===== src/rtl/imem_loader.sv =====
// Framed byte-stream writer for the instruction memory; holds the CPU while loading.
// Optional payload checksum byte enabled by defining IMEM_LOADER_CHECKSUM_EN.
module imem_loader #(
    parameter int Nloc  = 64,
    parameter int Dbits = 32
) (
    input  logic                    clock,
    input  logic                    reset,
    input  logic                    start,
    input  logic [7:0]              rx_data,
    input  logic                    rx_valid,
    output logic                    rx_ready,
    output logic                    wr,
    output logic [$clog2(Nloc)-1:0] addr,
    output logic [Dbits-1:0]        din,
    output logic                    cpu_hold,
    output logic                    done,
    output logic                    error
);

    localparam int BPW = Dbits / 8;
    localparam int BW  = (BPW > 1) ? $clog2(BPW) : 1;

    localparam logic [2:0] S_IDLE   = 3'd0;
    localparam logic [2:0] S_HDR_LO = 3'd1;
    localparam logic [2:0] S_HDR_HI = 3'd2;
    localparam logic [2:0] S_DATA   = 3'd3;
    localparam logic [2:0] S_WRITE  = 3'd4;
    localparam logic [2:0] S_DONE   = 3'd5;
    localparam logic [2:0] S_ERR    = 3'd6;
    localparam logic [2:0] S_CHECK  = 3'd7;

`ifdef IMEM_LOADER_CHECKSUM_EN
    localparam logic [2:0] S_FIN = S_CHECK;
`else
    localparam logic [2:0] S_FIN = S_DONE;
`endif

    logic [2:0]    state;
    logic [15:0]   len;
    logic [BW-1:0] bcnt;
    logic          xfer;
    logic          last_byte;
    logic          last_word;
    logic [16:0]   hdr_len;

`ifdef IMEM_LOADER_CHECKSUM_EN
    logic [7:0] xsum;
`endif

    assign xfer      = rx_valid && rx_ready;
    assign last_byte = (bcnt == BW'(BPW - 1));
    assign last_word = (17'(addr) == (17'(len) - 17'd1));
    assign hdr_len   = {1'b0, rx_data, len[7:0]};

    always_comb begin
        rx_ready = 1'b0;
        wr       = 1'b0;
        cpu_hold = 1'b1;
        done     = 1'b0;
        error    = 1'b0;
        case (state)
            S_HDR_LO, S_HDR_HI, S_DATA, S_CHECK: rx_ready = 1'b1;
            S_WRITE: wr = 1'b1;
            S_IDLE:  cpu_hold = 1'b0;
            S_DONE: begin
                cpu_hold = 1'b0;
                done     = 1'b1;
            end
            S_ERR:   error = 1'b1;
            default: cpu_hold = 1'b1;
        endcase
    end

    always_ff @(posedge clock) begin
        if (reset) begin
            state <= S_IDLE;
            len   <= '0;
            bcnt  <= '0;
            addr  <= '0;
            din   <= '0;
`ifdef IMEM_LOADER_CHECKSUM_EN
            xsum  <= '0;
`endif
        end else begin
            case (state)
                // ERR is also left by start so a failed load can be retried
                S_IDLE, S_DONE, S_ERR: begin
                    if (start) begin
                        state <= S_HDR_LO;
                        len   <= '0;
                        bcnt  <= '0;
                        addr  <= '0;
`ifdef IMEM_LOADER_CHECKSUM_EN
                        xsum  <= '0;
`endif
                    end
                end
                S_HDR_LO: begin
                    if (xfer) begin
                        len[7:0] <= rx_data;
                        state    <= S_HDR_HI;
                    end
                end
                S_HDR_HI: begin
                    if (xfer) begin
                        len[15:8] <= rx_data;
                        if (hdr_len > 17'(Nloc))
                            state <= S_ERR;
                        else if (hdr_len == 17'd0)
                            state <= S_FIN;
                        else
                            state <= S_DATA;
                    end
                end
                S_DATA: begin
                    if (xfer) begin
                        din[{bcnt, 3'b000} +: 8] <= rx_data;
`ifdef IMEM_LOADER_CHECKSUM_EN
                        xsum <= xsum ^ rx_data;
`endif
                        if (last_byte) begin
                            bcnt  <= '0;
                            state <= S_WRITE;
                        end else begin
                            bcnt <= bcnt + 1'b1;
                        end
                    end
                end
                // addr stays on the last written word once the load ends
                S_WRITE: begin
                    if (last_word) begin
                        state <= S_FIN;
                    end else begin
                        addr  <= addr + 1'b1;
                        state <= S_DATA;
                    end
                end
`ifdef IMEM_LOADER_CHECKSUM_EN
                S_CHECK: begin
                    if (xfer)
                        state <= (rx_data == xsum) ? S_DONE : S_ERR;
                end
`endif
                default: state <= S_IDLE;
            endcase
        end
    end

endmodule

===== config.mk =====
export PLATFORM = ihp-sg13g2
export DESIGN_NAME = imem_loader
export DESIGN_NICKNAME = d
export VERILOG_FILES = /design/src/rtl/imem_loader.sv
export SDC_FILE = /design/constraint.sdc
export NUM_CORES = 1
export LEC_CHECK = 0
export BUFFER_PORTS_ARGS = -buffer_cell sg13g2_buf_1
export CAP_MARGIN = 20
export CELL_PAD_IN_SITES_DETAIL_PLACEMENT = 0
export CELL_PAD_IN_SITES_GLOBAL_PLACEMENT = 1
export CORE_MARGIN = 17
export CORE_UTILIZATION = 45
export DETAILED_ROUTE_END_ITERATION = 8
export PLACE_DENSITY_LB_ADDON = 0.1
export SETUP_SLACK_MARGIN = 0.15
export SYNTH_ARGS = -nofsm -noshare
export SYNTH_HDL_FRONTEND = slang
export SYNTH_SLANG_ARGS = --single-unit
export TNS_END_PERCENT = 10

===== constraint.sdc =====
create_clock -name clock -period 1.6 [get_ports clock]
set_input_delay 0.16 -clock clock [delete_from_list [all_inputs] [get_ports clock]]
set_output_delay 0.16 -clock clock [all_outputs]
set_load 0.1 [all_outputs]

==> results of run 1 <==
[state kept, by name, summed over array words and instances (netlist names)]
name and flops:
addr 6, bcnt 2, din 32, len 16
state 3
[timing repair]
item,CTS,global route
setup endpoints to repair,14,50
gates cloned,0,0
pin swaps,1,14
setup buffers,0,11
hold buffers,0,0
gates resized for setup,2,16
[per-stage QoR]
step           total power (W)  hold slack [ns]  utilization, %
2_1_floorplan          0.00299            0.266               -
3_3_place_gp           0.00324            0.285            54.4
3_5_place_dp           0.00325            0.291            54.4
4_1_cts                0.00456            0.116            58.4
5_1_grt                0.00481            0.121            60.0
6_report               0.00460            0.129            60.0
[kinds of logic (layout without fill, tap and decap cells)]
| family | count (synthesis) | count (layout) | synth area share [%] |
|---|---|---|---|
| simple gates | 180 | 180 | 27.6 |
| compound gates | 92 | 92 | 15.4 |
| flops | 59 | 59 | 50.0 |
| buf+inv | 31 | 146 | 4.11 |
| xor+xnor | 7 | 7 | 1.76 |
| mux | 3 | 3 | 0.974 |
| other cells | 1 | 59 | 0.126 |
[power by group through the flow]
stage / clock (W) / sequential [W] / combinational [W]
finish: 0.00130 / 0.00219 / 0.00111
global route: 0.00140 / 0.00220 / 0.00121
CTS: 0.00132 / 0.00219 / 0.00105
detailed placement: 0 / 0.00221 / 0.00104
global placement: 0 / 0.00220 / 0.00103
floorplan: 0 / 0.00223 / 0.000762
[cell type report]
class / instances / area share, %
sequential: 59 / 39.1
clock buffer: 27 / 6.26
multi-input combinational: 282 / 36.0
tie: 59 / 5.77
timing repair buffer: 102 / 11.6
inverter: 12 / 0.880
clock inverter: 5 / 0.367
[critical path, stage by stage, from the launching register on]
cell and delay (ns):
dfrbpq_2 0.20, or4_1 0.27, nor2_2 0.10, nand3b_1 0.09
nand4_1 0.09, buf_2 0.11, nor2_2 0.08, buf_8 0.10
buf_8 0.07, a21o_1 0.09, a21o_1 0.11
[cells in the final DEF, fill, tap and decap left out, drive strengths merged]
cell type  count
a21o           6
a21oi         55
a221oi         4
a22oi          5
and2           7
and3           2
and4           1
buf          129
dfrbpq        59
inv           17
mux2           3
nand2         84
nand2b        10
nand3          6
nand3b        17
nand4          2
nor2          21
nor2b          5
nor3          16
nor4           4
o21ai         22
or2            1
or4            4
tiehi         59
xnor2          4
xor2           3
[how the worst max path moves through the flow]
stage / startpoint / to / slack, ns / cells past startpoint
floorplan: addr[3] / state[2] / 0.11 / 7
global placement: state[2] / len[13] / 0.18 / 8
detailed placement: len[0] / addr[5] / 0.10 / 9
CTS: state[2] / len[13] / 0.14 / 8
global route: len[10] / addr[0] / 0.08 / 9
finish: len[1] / addr[0] / 0.16 / 10
[per-layer routing]
layer	up-vias	wire, um	GRT usage, %
Metal4	0	415	0
Metal1	1605	-	-
Metal3	78	5230	12.0
Metal5	-	0	0
Metal2	1373	6640	20.8
==> impl_metrics.py, run 1 <==
metrics = {
    "placement": {
        "placed_cells": 503,
        "placedInstanceArea_sq_um": 6730,
        "post-place-ws_ns": 0.101,
        "port_buffers": 54,
        "dp_hpwl_um": 9190,
        "place_congestion": 0.501,
    },
    "floorplan": {
        "rows": 29,
        "pin_count": 55,
        "core_sq_um": 12400,
        "initial_core_util_pct": 46.7,
        "die_w_um": 147,
        "die_h_um": 147,
        "nWellTaps": 0,
        "die_area_sq_um": 21700,
    },
    "global_routing": {
        "grt.total_usage_pct": 7.94,
        "grt_pass1_vias": 2997,
        "grt_max_degree": 17,
        "antenna_found_initial": 0,
        "grt.overflow.total": 0,
        "grt_pass1_wl_um": 19400,
    },
    "worst_setup_path": {
        "worstSetupPathType": "register to register",
        "r2r-start": "len[1]",
        "path_max_fanout": 5,
        "rrSetupSlack_ns": 0.16,
        "r2r-end": "addr[0]",
        "cp_data_arrival_time_ns": 1.65,
        "cp-start-kind": "register",
        "cp-end-kind": "register",
        "reg2reg_depth": 10,
        "required_ns": 1.81,
    },
    "power_and_ir_drop": {
        "comb_power_share_pct": 24.2,
        "switching_share_pct": 27.0,
        "power.density_nw_per_um2": 620,
        "power.switching_w": 0.00124,
        "power.leakage_nw": 343,
        "clkPwrFrac_pct": 28.2,
        "internal_power_w": 0.00336,
        "vdd_drop_max_mv": 6.41,
        "pwr-share-seq_pct": 47.6,
    },
    "synthesis": {
        "synthFlopType": "dfrbpq_1",
        "yosysWarnings": 1,
        "synth-seq-area-share_pct": 50.0,
        "syn_area_sq_um": 5780,
        "ys_ff_latch": 59,
        "synth.distinct_cells": 33,
        "syn_avg_cell_area_sq_um": 15.5,
        "synth_area_leaders": "dfrbpq_1 50%, nand2_1 10%, a21oi_1 8.6%",
        "synth.most_common_cell": "nand2_1",
        "ys_top_cells_by_count": "83 x nand2_1, 59 x dfrbpq_1, 55 x a21oi_1, 22 x o21ai_1, 18 x nor2_1",
        "synth_top_area_share_pct": 50.0,
        "yosysTopAreaCell": "dfrbpq_1",
        "syn_inst": 373,
    },
    "final_layout": {
        "antennaDiodeCount": 0,
        "layout.nets": 545,
        "multi_input_area_sq_um": 2670,
        "fillers": 670,
        "drive_gt1_share_pct": 10.4,
        "syn_to_final_growth_pct": 28.5,
        "fin_area_sq_um": 7420,
        "stdcell_count": 546,
        "seq_area_sq_um": 2900,
    },
    "cts": {
        "cts_buffer_depth": 2,
        "tritoncts": "built",
        "cts-root-buf": "buf_4",
        "clkSinkCount": 59,
        "numCtsBuffers": 17,
        "cts-htree-levels": 4,
        "path_clk_slew_ns": 0.03,
        "clk_latency_ns": 0.34,
    },
    "sta": {
        "finalHoldViolCount": 0,
        "fin_crit_sh_pct": 89.7,
        "slew_violations": 0,
        "worst_slack_ns": 0.165,
        "post-route-min-period_ns": 1.44,
        "drv_fanout": 1,
        "finalSetupViolations": 0,
        "tns_ns": 0,
        "tightest_slew_ns": 0.437,
        "rsz0062_at_grt": "true",
        "relSlewSlack_pct": 82.6,
        "fin_skew_ns": 0.00718,
        "fmax_ghz": 0.697,
    },
    "drt": {
        "ant_nets": 0,
        "first_pass_iters": 4,
        "initialDrtViolationCount": 233,
        "drc_errors": 0,
        "viasPerCell": 5.60,
        "dr_total_vias": 3056,
        "wl_per_cell_um": 22.5,
        "wl_um": 12300,
    },
    "flow_run": {
        "maxCapViolations": 0,
    },
    "run_status": {
        "violations": "fanout limit",
        "status": "finished, violations left",
    },
    "hold_path": {
        "hp-class": "input port to register",
        "min_from": "rx_data[6]",
        "hold_end": "din[6]",
        "min_delay_path_depth": 3,
    },
}
No activity file was read; power rests on OpenSTA's default activity.
==> run 2: changes to the inputs <==
--- a/config.mk
+++ b/config.mk
@@ -9,10 +9,10 @@
 export CAP_MARGIN = 20
 export CELL_PAD_IN_SITES_DETAIL_PLACEMENT = 0
 export CELL_PAD_IN_SITES_GLOBAL_PLACEMENT = 1
-export CORE_MARGIN = 17
 export CORE_UTILIZATION = 45
 export DETAILED_ROUTE_END_ITERATION = 8
 export PLACE_DENSITY_LB_ADDON = 0.1
+export RECOVER_POWER = 25
 export SETUP_SLACK_MARGIN = 0.15
 export SYNTH_ARGS = -nofsm -noshare
 export SYNTH_HDL_FRONTEND = slang
==> impl_metrics.py, run 2 (synthesized netlist as in run 1, its figures left out) <==
metrics = {
    "run_status": {
        "status": "finished, violations left",
        "violations": "fanout limit",
    },
    "final_layout": {
        "layout.nets": 539,
        "syn_to_final_growth_pct": 27.2,
        "top_regs": "din x32, len x16, addr x6",
        "largest_register_ff_count": 32,
        "final_common_cell": "buf_1",
        "antennaDiodeCount": 0,
        "regMostFlops": "din",
        "drive_gt1_share_pct": 8.89,
        "seq_area_sq_um": 2900,
        "fillers": 719,
        "mostFrequentLayoutCells": "95 x buf_1, 81 x nand2_1, 59 x tiehi, 55 x a21oi_1, 55 x dfrbpq_1",
        "stdcell_count": 540,
        "fin_util_pct": 59.4,
        "multi_input_area_sq_um": 2660,
    },
    "placement": {
        "place_congestion": 0.512,
        "dp_hpwl_um": 8930,
        "placed_cells": 499,
        "port_buffers": 54,
    },
    "drt": {
        "drc_errors": 0,
        "dr_total_vias": 2945,
        "ant_nets": 0,
        "first_pass_iters": 4,
        "initialDrtViolationCount": 144,
        "wl_per_cell_um": 21.7,
        "wl_um": 11700,
        "viasPerCell": 5.45,
    },
    "power_and_ir_drop": {
        "power.leakage_nw": 337,
        "power.density_nw_per_um2": 621,
        "vdd_drop_max_mv": 5.95,
    },
    "sta": {
        "finalSetupViolations": 0,
        "post-route-min-period_ns": 1.44,
        "fmax_ghz": 0.692,
        "tns_ns": 0,
        "drv_fanout": 1,
        "tightest_slew_ns": 0.431,
        "fin_skew_ns": 0.00645,
        "finalHoldViolCount": 0,
        "relSlewSlack_pct": 82.8,
        "slew_violations": 0,
        "fin_crit_sh_pct": 90.3,
        "rsz0062_at_grt": "true",
    },
    "global_routing": {
        "grt_pass1_wl_um": 18900,
        "grt_max_degree": 17,
        "grt.total_usage_pct": 7.69,
        "grt_pass1_vias": 3052,
        "grt.overflow.total": 0,
        "antenna_found_initial": 0,
    },
    "worst_setup_path": {
        "slowest_stage": "buf_1",
        "worstSetupPathType": "register to primary output",
        "cp-start-kind": "register",
        "path_max_fanout": 8,
        "critPathBufInv": 2,
        "cp_top_family": "buffers and inverters",
        "crit_chain": "buf_1 > xnor2_1 > nand2_1 > buf_1",
        "cp-end-kind": "primary output",
        "required_ns": 1.44,
        "cp_data_arrival_time_ns": 1.28,
        "path_common_cell": "buf_1",
        "slowest_delay_ns": 0.34,
    },
    "cts": {
        "numCtsBuffers": 17,
        "cts_buffer_depth": 2,
        "cts-htree-levels": 4,
        "path_clk_slew_ns": 0.03,
        "clk_latency_ns": 0.33,
        "clkSinkCount": 59,
        "cts_hold_buf": 0,
        "cts-root-buf": "buf_4",
        "tritoncts": "built",
    },
    "floorplan": {
        "pin_count": 55,
        "rows": 29,
        "die_h_um": 148,
        "core_sq_um": 12400,
        "die_area_sq_um": 22000,
        "die_w_um": 148,
        "initial_core_util_pct": 46.7,
        "nWellTaps": 0,
    },
    "hold_path": {
        "hp-class": "input port to register",
    },
    "flow_run": {
        "maxCapViolations": 0,
    },
}
-- run 2: cell types whose count changed in the layout (fill, tap and decap cells not counted), sizes merged --
cell	delta
buf	-6
-- run 2: worst register-to-register path, delay by kind of cell, from the launching register on --
| kind | cells | stage delay (ns) |
|---|---|---|
| AOI/OAI and AO/OA | 4 | 0.48 |
| and+or+nand+nor | 2 | 0.28 |
| DFF | 1 | 0.27 |
| buffers and inverters | 2 | 0.22 |
-- run 2: where the power goes --
part           internal [W]  total [W]  switching (W)
Clock              0.000831    0.00129       0.000461
Sequential          0.00212    0.00218      0.0000657
Combinational      0.000393    0.00109       0.000697
-- run 2: per-layer routing --
| layer | up-vias | GRT usage (%) | wire length (um) |
|---|---|---|---|
| Metal1 | 1590 | - | - |
| Metal2 | 1319 | 19.4 | 6360 |
| Metal3 | 34 | 12.2 | 5260 |
| Metal4 | 2 | 0 | 109 |
| Metal5 | - | 0 | 7 |
-- run 2: stage by stage --
step | instance area, sq um | total power [W] | hold WS [ns] | worst slack, ns
floorplan | 6210 | 0.00299 | 0.266 | 0.109
global placement | 6730 | 0.00321 | 0.285 | 0.144
detailed placement | 6730 | 0.00323 | 0.290 | 0.0881
CTS | 7260 | 0.00454 | 0.0698 | 0.0966
global route | 7350 | 0.00478 | 0.0817 | 0.0543
finish | 7350 | 0.00457 | 0.0705 | 0.155
-- run 2: final cells by class --
| type | count | area share (%) |
|---|---|---|
| Tie cell | 59 | 5.83 |
| Clock inverter | 5 | 0.370 |
| Multi-Input combinational cell | 282 | 36.1 |
| Sequential cell | 59 | 39.4 |
| Timing Repair Buffer | 96 | 11.0 |
| Clock buffer | 27 | 6.32 |
| Inverter | 12 | 0.913 |
-- run 2: repair_timing --
action,in CTS,in global routing
setup endpoints to repair,7,38
gates resized for setup,2,5
pin swaps,1,9
setup buffers,3,6
-- run 2: path summary, 6_finish.rpt --
kind                            startpoint  endpoint  slack (ns)  cells past startpoint
worst min register to register      din[7]    din[7]        0.30                      2
worst max register to register    state[2]   len[10]        0.21                      8
worst max-delay path              state[0]  cpu_hold        0.16                      4
worst min-delay path                 reset  state[2]        0.07                      2
==> run 3: changes to the inputs <==
--- a/config.mk
+++ b/config.mk
@@ -11,7 +11,7 @@
 export CELL_PAD_IN_SITES_GLOBAL_PLACEMENT = 1
 export CORE_UTILIZATION = 45
 export DETAILED_ROUTE_END_ITERATION = 8
-export PLACE_DENSITY_LB_ADDON = 0.1
+export PLACE_DENSITY_LB_ADDON = 0.25
 export RECOVER_POWER = 25
 export SETUP_SLACK_MARGIN = 0.15
 export SYNTH_ARGS = -nofsm -noshare
==> impl_metrics.py, run 3 (synthesized netlist as in run 1, its figures left out) <==
metrics = {
    "drt": {
        "initialDrtViolationCount": 188,
        "wl_metal4_um": 451,
        "wl_per_cell_um": 22.0,
        "wl_um": 11900,
        "drc_errors": 0,
        "dr_total_vias": 3000,
        "dr_wl_metal3_um": 5350,
        "first_pass_iters": 4,
        "metal2_length_um": 6100,
        "ant_nets": 0,
        "viasPerCell": 5.55,
    },
    "placement": {
        "placed_cells": 496,
        "dp_hpwl_um": 8870,
        "post-place-ws_ns": 0.0805,
        "port_buffers": 54,
        "place_congestion": 0.490,
    },
    "floorplan": {
        "die_w_um": 148,
        "initial_core_util_pct": 46.7,
        "die_area_sq_um": 22000,
        "nWellTaps": 0,
        "pin_count": 55,
        "core_sq_um": 12400,
        "rows": 29,
        "die_h_um": 148,
    },
    "worst_setup_path": {
        "cp_top_family": "simple AND/OR/NAND/NOR gates",
        "worstSetupPathType": "register to register",
        "crit_chain": "or4_1 > buf_1 > nor3_2 > a221oi_1 > nor2_2 > buf_1 > a21o_1 > a21o_1",
        "cp_data_arrival_time_ns": 1.63,
        "critPathBufInv": 2,
        "cp-end-kind": "register",
        "slowest_stage": "or4_1",
        "slowest_delay_ns": 0.26,
        "required_ns": 1.81,
        "cp-start-kind": "register",
        "path_max_fanout": 5,
    },
    "final_layout": {
        "antennaDiodeCount": 0,
        "largest_register_ff_count": 32,
        "stdcell_count": 541,
        "final_common_cell": "buf_1",
        "syn_to_final_growth_pct": 26.4,
        "multi_input_area_sq_um": 2660,
        "regMostFlops": "din",
        "seq_area_sq_um": 2900,
        "layout.nets": 540,
        "drive_gt1_share_pct": 9.24,
        "mostFrequentLayoutCells": "95 x buf_1, 82 x nand2_1, 59 x tiehi, 55 x a21oi_1, 53 x dfrbpq_1",
        "top_regs": "din x32, len x16, addr x6",
        "fillers": 695,
    },
    "power_and_ir_drop": {
        "power.leakage_nw": 345,
        "vdd_drop_max_mv": 7.29,
        "power.density_nw_per_um2": 621,
    },
    "sta": {
        "tns_ns": 0,
        "tightest_slew_ns": 0.433,
        "post-route-min-period_ns": 1.43,
        "relSlewSlack_pct": 82.7,
        "fin_crit_sh_pct": 89.1,
        "finalHoldViolCount": 0,
        "drv_fanout": 1,
        "worst_slack_ns": 0.175,
        "finalSetupViolations": 0,
        "rsz0062_at_grt": "true",
        "fin_skew_ns": 0.00420,
        "slew_violations": 0,
        "fmax_ghz": 0.702,
    },
    "cts": {
        "cts-htree-levels": 4,
        "tritoncts": "built",
        "clkSinkCount": 59,
        "path_clk_slew_ns": 0.03,
        "cts_buffer_depth": 2,
        "cts_hold_buf": 0,
        "cts-root-buf": "buf_4",
        "numCtsBuffers": 17,
        "clk_latency_ns": 0.32,
    },
    "hold_path": {
        "hp-class": "input port to register",
    },
    "global_routing": {
        "grt_pass1_wl_um": 19100,
        "grt.overflow.total": 0,
        "grt_pass1_vias": 3085,
        "antenna_found_initial": 0,
        "grt_max_degree": 17,
        "grt.total_usage_pct": 7.76,
    },
    "run_status": {
        "status": "finished, violations left",
        "violations": "fanout limit",
    },
    "flow_run": {
        "maxCapViolations": 0,
    },
}
==> run 3: final cells by class <==
cell class              instances  area share (%)
flip-flops and latches         59            39.7
multi-input cells             282            36.4
repair buffers                 97            10.4
clock buffers                  27            6.36
tie cells                      59            5.86
inverters                      12           0.894
clock inverters                 5           0.373
==> run 3: worst paths after layout <==
kind                            startpoint       to  slack [ns]  depth (start not counted)
worst max register to register      len[0]  addr[0]        0.17                          8
worst max-delay path                len[0]  addr[0]        0.17                          8
worst min register to register      din[5]   din[5]        0.30                          2
worst min-delay path            rx_data[0]   din[8]        0.14                          3
==> run 3: worst register-to-register path, stage delays in order (launching register included) <==
cell      delay, ns
dfrbpq_2       0.20
or4_1          0.26
buf_1          0.10
nor3_2         0.14
a221oi_1       0.17
nor2_2         0.12
buf_1          0.11
a21o_1         0.11
a21o_1         0.10
==> run 3: what timing repair did <==
action | CTS | global route
setup endpoints to repair | 15 | 49
pin swaps | 1 | 10
setup buffers | 0 | 13
gates resized for setup | 2 | 12
==> run 3: per-layer routing <==
layer / track usage (%) / share of wire [%]
Metal2: 19.6 / 51
Metal3: 12.3 / 45
Metal4: 0 / 3.8
Metal5: 0 / 0.15
==> run 3: power breakdown <==
group | switching, W | internal, W | total (W)
Combinational | 0.000701 | 0.000362 | 0.00106
Clock | 0.000462 | 0.000830 | 0.00129
Sequential | 0.0000592 | 0.00212 | 0.00218
Total | 0.00122 | 0.00331 | 0.00454
==> run 3: per-stage QoR <==
stage / utilization (%) / hold WS [ns] / power (W) / instance area (sq um)
after floorplan: - / 0.266 / 0.00299 / 6210
after global routing: 59.1 / 0.131 / 0.00474 / 7300
after global placement: 53.9 / 0.285 / 0.00318 / 6660
final: 59.1 / 0.137 / 0.00454 / 7300
after CTS: 57.9 / 0.124 / 0.00449 / 7150
after detailed placement: 53.9 / 0.293 / 0.00319 / 6660
